===== config.mk =====
export PLATFORM = ihp-sg13g2
export DESIGN_NAME = mem_stage_buf_flat
export DESIGN_NICKNAME = d
export VERILOG_FILES = /design/src/rtl/mem_stage_buf_if.sv /design/src/rtl/mem_stage_buf.sv /design/src/flat_wrapper.sv
export SDC_FILE = /design/constraint.sdc
export NUM_CORES = 1
export LEC_CHECK = 0
export BUFFER_PORTS_ARGS = -buffer_cell sg13g2_buf_1
export CAP_MARGIN = 40
export CORE_UTILIZATION = 57
export CTS_BUF_LIST = sg13g2_buf_8
export CTS_CLUSTER_SIZE = 6
export DETAILED_ROUTE_END_ITERATION = 12
export GPL_ROUTABILITY_DRIVEN = 0
export PLACE_DENSITY = 0.81
export SYNTH_ARGS = -nofsm -noshare
export SYNTH_HDL_FRONTEND = slang
export SYNTH_SLANG_ARGS = --single-unit

===== constraint.sdc =====
create_clock -name clk -period 1.53 [get_ports clk]
set_clock_uncertainty 0.15 [all_clocks]
set_input_delay 0.0765 -clock clk [delete_from_list [all_inputs] [get_ports clk]]
set_output_delay 0.0765 -clock clk [all_outputs]
set_load 0.01 [all_outputs]

===== src/rtl/mem_stage_buf_if.sv =====
`default_nettype none
// ============================================================================
// Module      : mem_stage_buf_if
// Description : EX -> MEM stage bundle. Carries the EX-side valid/ready
//               handshake with its payload, the flush and misalignment
//               qualifiers, the MEM-side valid/ready handshake with its
//               payload, and the buffer occupancy.
//   slave  modport : view of the stage buffer (consumes EX, produces MEM)
//   master modport : view of the environment driving EX and sinking MEM
// Revision    : 1.0 - initial release
// ============================================================================
interface mem_stage_buf_if #(
  parameter int WORD_ADDR_W = 30,
  parameter int WORD_DATA_W = 32,
  parameter int REG_ADDR_W  = 5,
  parameter int CTRL_OP_W   = 2,
  parameter int EXP_W       = 3
);
  // EX side
  logic                   flush;
  logic                   miss_align;
  logic                   in_valid;
  logic                   in_ready;
  logic [WORD_ADDR_W-1:0] in_pc;
  logic                   in_en;
  logic                   in_br_flag;
  logic [CTRL_OP_W-1:0]   in_ctrl_op;
  logic [REG_ADDR_W-1:0]  in_dst_addr;
  logic                   in_gpr_we_;
  logic [EXP_W-1:0]       in_exp_code;
  logic [WORD_DATA_W-1:0] in_out;
  // MEM side
  logic                   out_valid;
  logic                   out_ready;
  logic [WORD_ADDR_W-1:0] out_pc;
  logic                   out_en;
  logic                   out_br_flag;
  logic [CTRL_OP_W-1:0]   out_ctrl_op;
  logic [REG_ADDR_W-1:0]  out_dst_addr;
  logic                   out_gpr_we_;
  logic [EXP_W-1:0]       out_exp_code;
  logic [WORD_DATA_W-1:0] out_out;
  logic [1:0]             occupancy;

  modport slave (
    input  flush, miss_align, in_valid, in_pc, in_en, in_br_flag, in_ctrl_op,
           in_dst_addr, in_gpr_we_, in_exp_code, in_out, out_ready,
    output in_ready, out_valid, out_pc, out_en, out_br_flag, out_ctrl_op,
           out_dst_addr, out_gpr_we_, out_exp_code, out_out, occupancy
  );

  modport master (
    output flush, miss_align, in_valid, in_pc, in_en, in_br_flag, in_ctrl_op,
           in_dst_addr, in_gpr_we_, in_exp_code, in_out, out_ready,
    input  in_ready, out_valid, out_pc, out_en, out_br_flag, out_ctrl_op,
           out_dst_addr, out_gpr_we_, out_exp_code, out_out, occupancy
  );
endinterface
`default_nettype wire


===== src/rtl/mem_stage_buf.sv =====
`default_nettype none
// ============================================================================
// Module      : mem_stage_buf
// Description : EX/MEM pipeline buffer with valid/ready handshake. With
//               SKID=1 it is a two-entry skid buffer (main M, skid S) whose
//               in_ready is a pure register output; with SKID=0 it is a
//               single register with a combinational in_ready. Misaligned
//               accesses are converted into a bubble carrying the
//               misalignment exception code. Flush drops all entries and
//               the word presented in the flush cycle.
//   clk   : clock, all state updates on the rising edge
//   reset : synchronous, active-high
//   bus   : mem_stage_buf_if.slave (EX handshake/payload, flush,
//           miss_align, MEM handshake/payload, occupancy)
// Revision    : 1.0 - initial release
// ============================================================================
module mem_stage_buf #(
  parameter int WORD_ADDR_W    = 30,
  parameter int WORD_DATA_W    = 32,
  parameter int REG_ADDR_W     = 5,
  parameter int CTRL_OP_W      = 2,
  parameter int EXP_W          = 3,
  parameter int CTRL_OP_NOP    = 0,
  parameter int EXP_NO_EXP     = 0,
  parameter int EXP_MISS_ALIGN = 4,
  parameter int SKID           = 1
) (
  input  wire logic        clk,
  input  wire logic        reset,
  mem_stage_buf_if.slave   bus
);

  // Packed payload: {pc, en, br_flag, ctrl_op, dst_addr, gpr_we_, exp_code, out}
  localparam int PW = WORD_ADDR_W + 1 + 1 + CTRL_OP_W + REG_ADDR_W + 1
                    + EXP_W + WORD_DATA_W;

  localparam logic [PW-1:0] C_BUBBLE = {
    {WORD_ADDR_W{1'b0}}, 1'b0, 1'b0, CTRL_OP_W'(CTRL_OP_NOP),
    {REG_ADDR_W{1'b0}}, 1'b1, EXP_W'(EXP_NO_EXP), {WORD_DATA_W{1'b0}}
  };

  typedef enum logic [1:0] {
    ST_EMPTY = 2'd0,
    ST_ONE   = 2'd1,
    ST_TWO   = 2'd2
  } state_t;

  logic [PW-1:0] w_cap;
  logic [PW-1:0] w_m_pl;
  logic          w_m_valid;
  logic          w_in_ready;
  logic [1:0]    w_occ;
  logic          w_in_xfer;
  logic          w_out_xfer;

  // A misaligned access keeps its PC/enable/delay-slot info so the exception
  // can be attributed, but must not write a register or carry a result.
  always_comb begin
    w_cap = {bus.in_pc, bus.in_en, bus.in_br_flag, bus.in_ctrl_op,
             bus.in_dst_addr, bus.in_gpr_we_, bus.in_exp_code, bus.in_out};
    if (bus.miss_align) begin
      w_cap = {bus.in_pc, bus.in_en, bus.in_br_flag, CTRL_OP_W'(CTRL_OP_NOP),
               {REG_ADDR_W{1'b0}}, 1'b1, EXP_W'(EXP_MISS_ALIGN),
               {WORD_DATA_W{1'b0}}};
    end
  end

  assign w_in_xfer  = bus.in_valid & w_in_ready;
  assign w_out_xfer = w_m_valid & bus.out_ready;

  generate
    if (SKID != 0) begin : g_skid
      state_t        r_state;
      logic          r_m_valid;
      logic [PW-1:0] r_m_pl;
      logic          r_s_valid;
      logic [PW-1:0] r_s_pl;

      always_ff @(posedge clk) begin
        if (reset || bus.flush) begin
          // Flush drops the input of its own cycle too, so it shares the
          // reset path; any concurrent output transfer was already taken.
          r_state   <= ST_EMPTY;
          r_m_valid <= 1'b0;
          r_m_pl    <= C_BUBBLE;
          r_s_valid <= 1'b0;
          r_s_pl    <= C_BUBBLE;
        end else begin
          case (r_state)
            ST_EMPTY: begin
              if (w_in_xfer) begin
                r_m_pl    <= w_cap;
                r_m_valid <= 1'b1;
                r_state   <= ST_ONE;
              end
            end
            ST_ONE: begin
              if (w_in_xfer && w_out_xfer) begin
                r_m_pl <= w_cap;
              end else if (w_out_xfer) begin
                r_m_pl    <= C_BUBBLE;
                r_m_valid <= 1'b0;
                r_state   <= ST_EMPTY;
              end else if (w_in_xfer) begin
                // MEM stalled: park the new word in S, M stays stable.
                r_s_pl    <= w_cap;
                r_s_valid <= 1'b1;
                r_state   <= ST_TWO;
              end
            end
            ST_TWO: begin
              if (w_out_xfer) begin
                r_m_pl    <= r_s_pl;
                r_s_pl    <= C_BUBBLE;
                r_s_valid <= 1'b0;
                r_state   <= ST_ONE;
              end
            end
            default: begin
              r_state   <= ST_EMPTY;
              r_m_valid <= 1'b0;
              r_m_pl    <= C_BUBBLE;
              r_s_valid <= 1'b0;
              r_s_pl    <= C_BUBBLE;
            end
          endcase
        end
      end

      // Ready depends only on state, breaking the ready path from MEM.
      assign w_in_ready = ~r_s_valid;
      assign w_m_valid  = r_m_valid;
      assign w_m_pl     = r_m_pl;
      assign w_occ      = r_state;
    end else begin : g_single
      logic          r_m_valid;
      logic [PW-1:0] r_m_pl;

      always_ff @(posedge clk) begin
        if (reset || bus.flush) begin
          r_m_valid <= 1'b0;
          r_m_pl    <= C_BUBBLE;
        end else if (w_in_xfer) begin
          r_m_valid <= 1'b1;
          r_m_pl    <= w_cap;
        end else if (w_out_xfer) begin
          r_m_valid <= 1'b0;
          r_m_pl    <= C_BUBBLE;
        end
      end

      // Pop and reload in the same cycle keeps full throughput.
      assign w_in_ready = ~r_m_valid | bus.out_ready;
      assign w_m_valid  = r_m_valid;
      assign w_m_pl     = r_m_pl;
      assign w_occ      = {1'b0, r_m_valid};
    end
  endgenerate

  // M always holds bubble values while invalid, so the payload needs no mask.
  assign bus.in_ready  = w_in_ready;
  assign bus.out_valid = w_m_valid;
  assign bus.occupancy = w_occ;
  assign {bus.out_pc, bus.out_en, bus.out_br_flag, bus.out_ctrl_op,
          bus.out_dst_addr, bus.out_gpr_we_, bus.out_exp_code,
          bus.out_out} = w_m_pl;

endmodule
`default_nettype wire


===== src/flat_wrapper.sv =====
// flat-port wrapper written by rule: the top's interface ports become plain ports
module mem_stage_buf_flat 
#(
  parameter int WORD_ADDR_W    = 30,
  parameter int WORD_DATA_W    = 32,
  parameter int REG_ADDR_W     = 5,
  parameter int CTRL_OP_W      = 2,
  parameter int EXP_W          = 3,
  parameter int CTRL_OP_NOP    = 0,
  parameter int EXP_NO_EXP     = 0,
  parameter int EXP_MISS_ALIGN = 4,
  parameter int SKID           = 1
)
  (clk, reset, bus_flush, bus_miss_align, bus_in_valid, bus_in_pc, bus_in_en, bus_in_br_flag, bus_in_ctrl_op, bus_in_dst_addr, bus_in_gpr_we_, bus_in_exp_code, bus_in_out, bus_out_ready, bus_in_ready, bus_out_valid, bus_out_pc, bus_out_en, bus_out_br_flag, bus_out_ctrl_op, bus_out_dst_addr, bus_out_gpr_we_, bus_out_exp_code, bus_out_out, bus_occupancy);
  mem_stage_buf_if #(.WORD_ADDR_W(WORD_ADDR_W), .WORD_DATA_W(WORD_DATA_W), .REG_ADDR_W(REG_ADDR_W), .CTRL_OP_W(CTRL_OP_W), .EXP_W(EXP_W)) bus_i ();
  input  wire logic clk;
  input  wire logic reset;
  input wire logic [$bits(bus_i.flush)-1:0] bus_flush;
  input wire logic [$bits(bus_i.miss_align)-1:0] bus_miss_align;
  input wire logic [$bits(bus_i.in_valid)-1:0] bus_in_valid;
  input wire logic [$bits(bus_i.in_pc)-1:0] bus_in_pc;
  input wire logic [$bits(bus_i.in_en)-1:0] bus_in_en;
  input wire logic [$bits(bus_i.in_br_flag)-1:0] bus_in_br_flag;
  input wire logic [$bits(bus_i.in_ctrl_op)-1:0] bus_in_ctrl_op;
  input wire logic [$bits(bus_i.in_dst_addr)-1:0] bus_in_dst_addr;
  input wire logic [$bits(bus_i.in_gpr_we_)-1:0] bus_in_gpr_we_;
  input wire logic [$bits(bus_i.in_exp_code)-1:0] bus_in_exp_code;
  input wire logic [$bits(bus_i.in_out)-1:0] bus_in_out;
  input wire logic [$bits(bus_i.out_ready)-1:0] bus_out_ready;
  output wire logic [$bits(bus_i.in_ready)-1:0] bus_in_ready;
  output wire logic [$bits(bus_i.out_valid)-1:0] bus_out_valid;
  output wire logic [$bits(bus_i.out_pc)-1:0] bus_out_pc;
  output wire logic [$bits(bus_i.out_en)-1:0] bus_out_en;
  output wire logic [$bits(bus_i.out_br_flag)-1:0] bus_out_br_flag;
  output wire logic [$bits(bus_i.out_ctrl_op)-1:0] bus_out_ctrl_op;
  output wire logic [$bits(bus_i.out_dst_addr)-1:0] bus_out_dst_addr;
  output wire logic [$bits(bus_i.out_gpr_we_)-1:0] bus_out_gpr_we_;
  output wire logic [$bits(bus_i.out_exp_code)-1:0] bus_out_exp_code;
  output wire logic [$bits(bus_i.out_out)-1:0] bus_out_out;
  output wire logic [$bits(bus_i.occupancy)-1:0] bus_occupancy;
  assign bus_i.flush = bus_flush;
  assign bus_i.miss_align = bus_miss_align;
  assign bus_i.in_valid = bus_in_valid;
  assign bus_i.in_pc = bus_in_pc;
  assign bus_i.in_en = bus_in_en;
  assign bus_i.in_br_flag = bus_in_br_flag;
  assign bus_i.in_ctrl_op = bus_in_ctrl_op;
  assign bus_i.in_dst_addr = bus_in_dst_addr;
  assign bus_i.in_gpr_we_ = bus_in_gpr_we_;
  assign bus_i.in_exp_code = bus_in_exp_code;
  assign bus_i.in_out = bus_in_out;
  assign bus_i.out_ready = bus_out_ready;
  assign bus_in_ready = bus_i.in_ready;
  assign bus_out_valid = bus_i.out_valid;
  assign bus_out_pc = bus_i.out_pc;
  assign bus_out_en = bus_i.out_en;
  assign bus_out_br_flag = bus_i.out_br_flag;
  assign bus_out_ctrl_op = bus_i.out_ctrl_op;
  assign bus_out_dst_addr = bus_i.out_dst_addr;
  assign bus_out_gpr_we_ = bus_i.out_gpr_we_;
  assign bus_out_exp_code = bus_i.out_exp_code;
  assign bus_out_out = bus_i.out_out;
  assign bus_occupancy = bus_i.occupancy;
  mem_stage_buf #(.WORD_ADDR_W(WORD_ADDR_W), .WORD_DATA_W(WORD_DATA_W), .REG_ADDR_W(REG_ADDR_W), .CTRL_OP_W(CTRL_OP_W), .EXP_W(EXP_W), .CTRL_OP_NOP(CTRL_OP_NOP), .EXP_NO_EXP(EXP_NO_EXP), .EXP_MISS_ALIGN(EXP_MISS_ALIGN), .SKID(SKID)) u_core (.clk(clk), .reset(reset), .bus(bus_i));
endmodule

Word-level counts from Yosys, hierarchy flattened. Index checks and enable logic that the tools add are counted.

Register bits: 154. Bits of input ports: 81. Output and inout bits: 79. Logic and storage cells: 49.

Equality and inequality tests: 10. Mux-type cells: 22. Bitwise operators: 5. Reductions and logical operators: 7.

Operators by type and width (count): $mux W75 (6); $pmux W75 S3 (2); $mux W43 (1); $mux W2 (5); $ne A2 B1 Y1 const B (4); $reduce_and A4 Y1 (2); $ne A3 B1 Y1 const B (2); $pmux W1 S3 (2); $pmux W2 S3 (1); $mux W1 (5); $reduce_and A5 Y1 (1); $ne A2 B2 Y1 const B (2); $not A1 Y1 (3); $reduce_and A3 Y1 (1); $and A1 B1 Y1 (2); $eq A2 B1 Y1 const B (1); $eq A2 B2 Y1 const B (1); $logic_not A2 Y1 (1); $logic_and A1 B1 Y1 (1); $logic_or A1 B1 Y1 (1).

Depth between registers and ports, before layout. Gate-level depths: netlist of the first run.

Depth after elaboration: 6. Mapped depth: 8. Mapped depth without buffers: 4.

Worst setup path before layout of the first run. OpenSTA, ideal clock, no wires.

Kind: reg-to-reg. From: reg u_core.g_skid.r_state[0] (netlist: u_core.bus.occupancy[0]). To: reg u_core.g_skid.r_m_pl[42]. Library setup time: 0.138 ns. Arrival time: 0.967 ns. Data required time: 1.242 ns. Path slack: 0.275 ns. Cell stages (with the launch flop): 9. Path buffers: 4. Clock period less this slack: 1.255 ns. Cell sequence: dfrbpq_1 -> buf_8 -> nor2b_2 -> a22oi_1 -> buf_4 -> nand2_2 -> buf_8 -> buf_16 -> a221oi_1.

Longest elaborated chain between the ends: 3. Elaborated cells on any way between the ends: 8. Classes of those cells: 5 x eq/ne; 1 x mux; 2 x reduce/logical.

Ends and longest elaborated chain: start, declared (line mem_stage_buf.sv:73) `state_t r_state;`; start signal, assigned (line mem_stage_buf.sv:83) `r_state <= ST_EMPTY;`; start signal, assigned (line mem_stage_buf.sv:94) `r_state <= ST_ONE;`; start signal, assigned (line mem_stage_buf.sv:103) `r_state <= ST_EMPTY;`; $eq A2 B1 Y1, or another cell as far along (line mem_stage_buf.sv:89) `case (r_state)`; $ne A3 B1 Y1 (no source line) / $ne A2 B1 Y1 (equally long branches); $reduce_and A3 Y1 (no source line); end signal, assigned (line mem_stage_buf.sv:92) `r_m_pl <= w_cap;`; end signal, assigned (line mem_stage_buf.sv:99) `r_m_pl <= w_cap;`; end signal, assigned (line mem_stage_buf.sv:113) `r_m_pl <= r_s_pl;`; end, declared (line mem_stage_buf.sv:75) `logic [PW-1:0] r_m_pl;`.

Several ways; a longest one is shown, not always the timed one. A chain may end at the register's enable or synchronous reset.

Final worst setup path of the first run.
From: reg u_core.g_skid.r_state[0] (netlist: u_core.bus.occupancy[0]). To: reg u_core.g_skid.r_s_pl[37].

Longest elaborated chain between the ends: 3. Elaborated cells on any way between the ends: 10. Classes of those cells: 6 x eq/ne; 1 x mux; 1 x bitwise; 2 x reduce/logical.

Ends and longest elaborated chain: $eq A2 B1 Y1, or another cell as far along (line mem_stage_buf.sv:89); $ne A2 B1 Y1 (no source line), or another cell as far along; $reduce_and A5 Y1 (no source line); end signal, assigned (line mem_stage_buf.sv:106) `r_s_pl <= w_cap;`; end, declared (line mem_stage_buf.sv:77) `logic [PW-1:0] r_s_pl;`.

Several ways; a longest one is shown, not always the timed one.

==> results of run 1 <==
## cell type report
| cell class | instances | area [um2] |
|---|---|---|
| Tie cell | 154 | 1120 |
| Multi-Input combinational cell | 456 | 5010 |
| Inverter | 120 | 655 |
| Fill cell | 984 | 5480 |
| Clock buffer | 49 | 1160 |
| Timing Repair Buffer | 356 | 3410 |
| Sequential cell | 154 | 7540 |
| Clock inverter | 6 | 32.7 |
## critical path: cells and delay by family, from the launching register on
kind / cells / cell delay (ns)
buf+inv: 4 / 0.53
compound gates: 2 / 0.33
flops: 1 / 0.22
simple gates: 1 / 0.09
## path summary, 6_finish.rpt
path	from	to	slack, ns	cells past startpoint
max	u_core.bus.occupancy[0]	u_core.g_skid.r_s_pl[37]	0.09	7
max reg2reg	u_core.bus.occupancy[0]	u_core.g_skid.r_s_pl[37]	0.09	7
min	bus_in_valid	u_core.g_skid.r_s_pl[35]	0.1	5
min reg2reg	u_core.g_skid.r_m_pl[37]	u_core.g_skid.r_m_pl[37]	0.15	2
## power by group
group / internal, mW / switching [mW]
Combinational: 0.355 / 0.441
Sequential: 5.59 / 0.0395
Clock: 2.35 / 1.30
## metal layers
| layer | vias to the layer above | share of wire |
|---|---|---|
| Metal1 | 3731 | - |
| Metal2 | 3286 | 0.55 |
| Metal3 | 271 | 0.40 |
| Metal4 | 2 | 0.044 |
| Metal5 | - | 0.0011 |
## metrics by stage
stage               utilization  setup TNS [ns]  total power [mW]  cell area (um2)
detailed placement        0.671               0              6.31            16400
global placement          0.671               0              6.30            16400
CTS                       0.773               0              10.1            18900
global route              0.775         -0.0178              10.4            18900
floorplan                     -               0              6.14            15300
finish                    0.775               0              10.1            18900
## state kept, by name (all words and copies together), names as in the netlist
| name | count |
|---|---|
| u_core.bus.occupancy | 2 |
| u_core.bus.out_valid | 1 |
| u_core.g_skid.r_m_pl | 75 |
| u_core.g_skid.r_s_pl | 75 |
| u_core.g_skid.r_s_valid | 1 |
## Yosys cell counts (all sizes together)
master / instances / area (um2)
a21o: 70 / 889
dfrbpq: 154 / 7540
and4: 1 / 14.5
a21oi: 7 / 63.5
nand4: 1 / 10.9
and2: 71 / 644
a22oi: 2 / 21.7
nor2: 8 / 61.7
buf: 79 / 1040
nor2b: 4 / 39.9
nand3b: 41 / 521
or4: 1 / 14.5
a221oi: 74 / 1070
mux2: 5 / 90.7
nor4: 1 / 10.9
tiehi: 1 / 7.26
o21ai: 80 / 726
nand3: 33 / 299
nor3: 43 / 390
inv: 120 / 655
nand2: 12 / 98.0
or2: 1 / 9.07
nand2b: 1 / 9.07
## repair_timing
item | CTS | global route
hold buffers | 79 | 0
setup endpoints to repair | 0 | 71
endpoints found under the hold margin | 153 | 0
resized for setup | 0 | 15
setup buffers | 0 | 3
## kinds of logic (layout without fill, tap and decap cells)
logic type             count (synthesis)  count (layout)
buffers and inverters                199             531
AOI/OAI and AO/OA                    233             233
and+or+nand+nor                      218             218
other                                  1             154
DFF                                  154             154
muxes                                  5               5
==> out/results.ini, run 1 <==
[outcome]
run_status = finished with violations
violations = fanout limit

[sta]
max_freq_mhz = 695
rsz0062_at_grt = true
final.period_utilization = 0.940
setup_ws_ns = 0.0915
hold_viol_final = 0
maxSlewViolCount = 0
fin_worst_hold_slack_ns = 0.0969
finalSetupViolations = 0
worst_slew_margin_rel = 0.916
max_slew.worst_pin.slew_ns = 0.211
finalCriticalPeriod_ns = 1.44
drv_fanout = 1

[global_routing]
grt_pass1_wl_um = 49900
grt-busiest-layer = Metal2
grt.metal2_usage = 0.313
grt.overflow.total = 0
grt.total_usage = 0.116
first_global_vias = 7408
grt_max_degree = 17
grt_use_metal4 = 0.00144
metal3_usage = 0.164
grt_antenna_before_repair = 0

[final_layout]
layout.cells.most_common = sg13g2_buf_1
syn_to_final_growth_pct = 33.0
layout_cell_share_with_drive_strength_beyond_1 = 0.0726
final_cell_mix = 243 x sg13g2_buf_1, 154 x sg13g2_dfrbpq_1, 154 x sg13g2_tiehi
post_layout_nonfiller_instances = 1295
antenna_cells = 0
layout.nets = 1372

[placed_design]
dp.final_hpwl_um = 22100
cell_count_after_placement = 1158
port_buffers = 159
placement.setup.worst_slack_ns = 0.0282

[floorplanning]
core_area_mm2 = 0.0244
dieArea_mm2 = 0.0373
die_w_um = 193
tapCellCount = 0
ios = 160
floorplan.initialDensity = 0.583
floorplan.die.height_um = 193
core.rowCount = 41

[setup_path]
timing.critical_path.required_ns = 1.57
critPathMaxStageDelay_ns = 0.22
timing.critical_path.mode_cell = sg13g2_buf_2
worst-setup-path-type = flop to flop
critical_path.max_fanout = 8
arrival_ns = 1.48
critical-path-slowest-cell = sg13g2_dfrbpq_1
path_cells = buf_2, inv_1, nand2_1, a21oi_1, buf_2, buf_1, a21o_1
crit_path_start_kind = flop
worstSetupEndpointType = flop

[synth]
yosys_warnings = 1
ys_ff_latch = 154
yosysUniqueCellTypes = 31
syn_inst = 810
netlist_area_before_placement_mm2 = 0.0142
postSynthAreaPerCell_um2 = 17.6
synth-compound-area-share = 0.195
area_share_of_and_or_nand_nor_cells_after_synthesis = 0.149
main_combinational_cell_family_by_area_after_synthesis = compound AO/OA/AOI/OAI gates
post_synth_mux_area_share = 0.00638
xor_xnor_share_of_the_synthesized_area = 0
synth.yosys.seq_area_share = 0.530

[clock_tree]
clk_root_buffer_cell = sg13g2_buf_8
clkSlewWorstSetupHoldPaths_ns = 0.03
clk_path_buf_depth = 3
worstSkewPairLatency_ns = 0.31
numClockSinks = 154
clock_tree_from_tritoncts = done
numCtsBuffers = 49
htree_levels = 5

[power]
p_leak_nw = 481
powerDensity_mw_per_mm2 = 533
irDropWorstVdd_v = 0.0140

[route]
dr_wl_metal3_um = 12800
drt_first_iter_violations = 468
metal4WireLength_um = 1390
via_count = 7290
antenna_violating_nets_post_route = 0
drt-vias-per-instance = 5.63
routed_wire_length_per_instance_um = 24.6
drt_wl_total_um = 31900
drt_first_pass_iters = 5
drc_errors = 0
wl_metal2_um = 17600

[min_path]
holdCritPathClass = input pin to flop

[job]
max-cap-violations = 0

(Power assumes the default switching activity.)
==> inputs of run 2 (changes only) <==
--- a/config.mk
+++ b/config.mk
@@ -5,14 +5,14 @@
 export SDC_FILE = /design/constraint.sdc
 export NUM_CORES = 1
 export LEC_CHECK = 0
-export BUFFER_PORTS_ARGS = -buffer_cell sg13g2_buf_1
 export CAP_MARGIN = 40
-export CORE_UTILIZATION = 57
+export CORE_UTILIZATION = 60
 export CTS_BUF_LIST = sg13g2_buf_8
 export CTS_CLUSTER_SIZE = 6
 export DETAILED_ROUTE_END_ITERATION = 12
+export DONT_BUFFER_PORTS = 1
 export GPL_ROUTABILITY_DRIVEN = 0
-export PLACE_DENSITY = 0.81
+export PLACE_DENSITY = 0.79
 export SYNTH_ARGS = -nofsm -noshare
 export SYNTH_HDL_FRONTEND = slang
 export SYNTH_SLANG_ARGS = --single-unit
==> out/results.ini, run 2 (same netlist as run 1, synthesis figures left out) <==
[sta]
hold_viol_final = 0  ; unchanged
finalCriticalPeriod_ns = 1.46  ; was 1.44 ns
rsz0062_at_grt = true  ; unchanged
tns_ns = 0  ; unchanged
finalSetupViolations = 0  ; unchanged
max_freq_mhz = 683  ; was 695 MHz
setup_ws_ns = 0.0660  ; was 0.0915 ns
drv_fanout = 2  ; was 1
max_slew.worst_pin.slew_ns = 0.206  ; was 0.211 ns
worst_slew_margin_rel = 0.918  ; was 0.916
maxSlewViolCount = 0  ; unchanged
final.period_utilization = 0.957  ; was 0.940

[floorplanning]
floorplan.die.height_um = 189  ; was 193 um
tapCellCount = 0  ; unchanged
floorplan.initialDensity = 0.613  ; was 0.583
core_area_mm2 = 0.0232  ; was 0.0244 mm2
dieArea_mm2 = 0.0357  ; was 0.0373 mm2
core.rowCount = 40  ; was 41
ios = 160  ; unchanged
die_w_um = 189  ; was 193 um

[final_layout]
syn_to_final_growth_pct = 26.5  ; was 33.0%
post_layout_nonfiller_instances = 1150  ; was 1295
design_area_mm2 = 0.0180  ; was 0.0189 mm2
layout_cell_share_with_drive_strength_beyond_1 = 0.0791  ; was 0.0726
antenna_cells = 0  ; unchanged
final_cell_mix = 154 x sg13g2_tiehi, 152 x sg13g2_dfrbpq_1, 125 x sg13g2_inv_1  ; was 243 x sg13g2_buf_1, 154 x sg13g2_dfrbpq_1, 154 x sg13g2_tiehi
layout.cells.most_common = sg13g2_tiehi  ; was sg13g2_buf_1
layout.filler_cells = 923  ; was 984
layout.nets = 1227  ; was 1372

[setup_path]
worstSetupEndpointType = flop  ; unchanged
crit_path_start_kind = flop  ; unchanged
worst-setup-path-type = flop to flop  ; unchanged
timing.critical_path.required_ns = 1.51  ; was 1.57 ns
arrival_ns = 1.45  ; was 1.48 ns
critical_path.max_fanout = 7  ; was 8

[clock_tree]
worstSkewPairLatency_ns = 0.31  ; about the same
numClockSinks = 154  ; unchanged
clk_root_buffer_cell = sg13g2_buf_8  ; unchanged
clock_tree_from_tritoncts = done  ; unchanged
clkSlewWorstSetupHoldPaths_ns = 0.03  ; about the same
clk_path_buf_depth = 3  ; unchanged
numCtsBuffers = 49  ; unchanged
htree_levels = 5  ; unchanged

[route]
routed_wire_length_per_instance_um = 27.4  ; was 24.6 um
drt-vias-per-instance = 6.00  ; was 5.63
drt_first_pass_iters = 5  ; unchanged
antenna_violating_nets_post_route = 0  ; unchanged
drt_first_iter_violations = 449  ; was 468
drt_wl_total_um = 31500  ; was 31900 um
drc_errors = 0  ; unchanged
via_count = 6898  ; was 7290

[outcome]
run_status = finished with violations  ; unchanged
violations = fanout limit  ; unchanged

[placed_design]
placement.cell_area_mm2 = 0.0151  ; was 0.0164 mm2
port_buffers = 0  ; was 159
placement.setup.worst_slack_ns = -0.0125  ; was 0.0282 ns
dp.final_hpwl_um = 21300  ; was 22100 um
cell_count_after_placement = 994  ; was 1158

[global_routing]
grt.overflow.total = 0  ; unchanged
first_global_vias = 6920  ; was 7408
grt_pass1_wl_um = 48100  ; was 49900 um
grt.total_usage = 0.117  ; was 0.116
grt_antenna_before_repair = 0  ; unchanged
grt_max_degree = 85  ; was 17

[power]
irDropWorstVdd_v = 0.00509  ; was 0.0140 V
powerDensity_mw_per_mm2 = 555  ; was 533 mW/mm2
p_leak_nw = 465  ; was 481 nW
overall_power_consumption_mw = 10.0  ; was 10.1 mW

[job]
max-cap-violations = 0  ; unchanged

[min_path]
holdCritPathClass = input pin to flop  ; unchanged

==> run 2: layout make-up <==
class	count	area, um2	share of cell area
inverters	120	655	0.0364
flip-flops and latches	154	7550	0.419
clock inverters	6	32.7	0.00181
clock buffers	49	1160	0.0642
multi-input cells	456	5000	0.278
repair buffers	211	2500	0.139
tie cells	154	1120	0.0621
==> run 2: repair_timing <==
item / CTS / global route
setup endpoints to repair: 1 / 69
hold buffers: 88 / 3
setup buffers: 0 / 10
resized for setup: 1 / 22
hold endpoints to repair: 153 / 77
pin swaps: 0 / 4
==> run 2: worst max-delay path: stages (launching register included) <==
cell and delay, ns:
sg13g2_dfrbpq_2 0.20, sg13g2_nand2b_2 0.10, sg13g2_buf_1 0.11, sg13g2_a22oi_1 0.10
sg13g2_buf_2 0.12, sg13g2_buf_2 0.11, sg13g2_buf_2 0.11, sg13g2_and2_1 0.09
sg13g2_a221oi_1 0.19
==> run 2: stage by stage <==
stage,hold WS (ns),utilization
after global routing,0.115,0.775
after CTS,-0.234,0.765
after detailed placement,0.0520,0.652
after global placement,0.0491,0.652
final,0.132,0.775
after floorplan,0.0466,-
==> run 2: metal layers <==
metal / vias up / routed length, um / global-route usage
Metal1: 3458 / - / -
Metal2: 3189 / 17200 / 0.313
Metal3: 249 / 12800 / 0.169
Metal4: 2 / 1510 / 0.00350
Metal5: - / 8 / 0
==> run 2: where the power goes <==
part / internal (mW) / switching (mW)
Combinational: 0.315 / 0.385
Sequential: 5.60 / 0.0779
Clock: 2.35 / 1.27
==> run 2: worst paths after layout <==
kind	startpoint	end	slack, ns	cells after the start
setup reg to reg	u_core.g_skid.r_s_valid	u_core.g_skid.r_m_pl[54]	0.07	8
hold reg to reg	u_core.g_skid.r_s_pl[68]	u_core.g_skid.r_s_pl[68]	0.16	1
hold / removal	bus_miss_align	u_core.g_skid.r_m_pl[42]	0.13	3
setup / recovery	u_core.g_skid.r_s_valid	u_core.g_skid.r_m_pl[54]	0.07	8
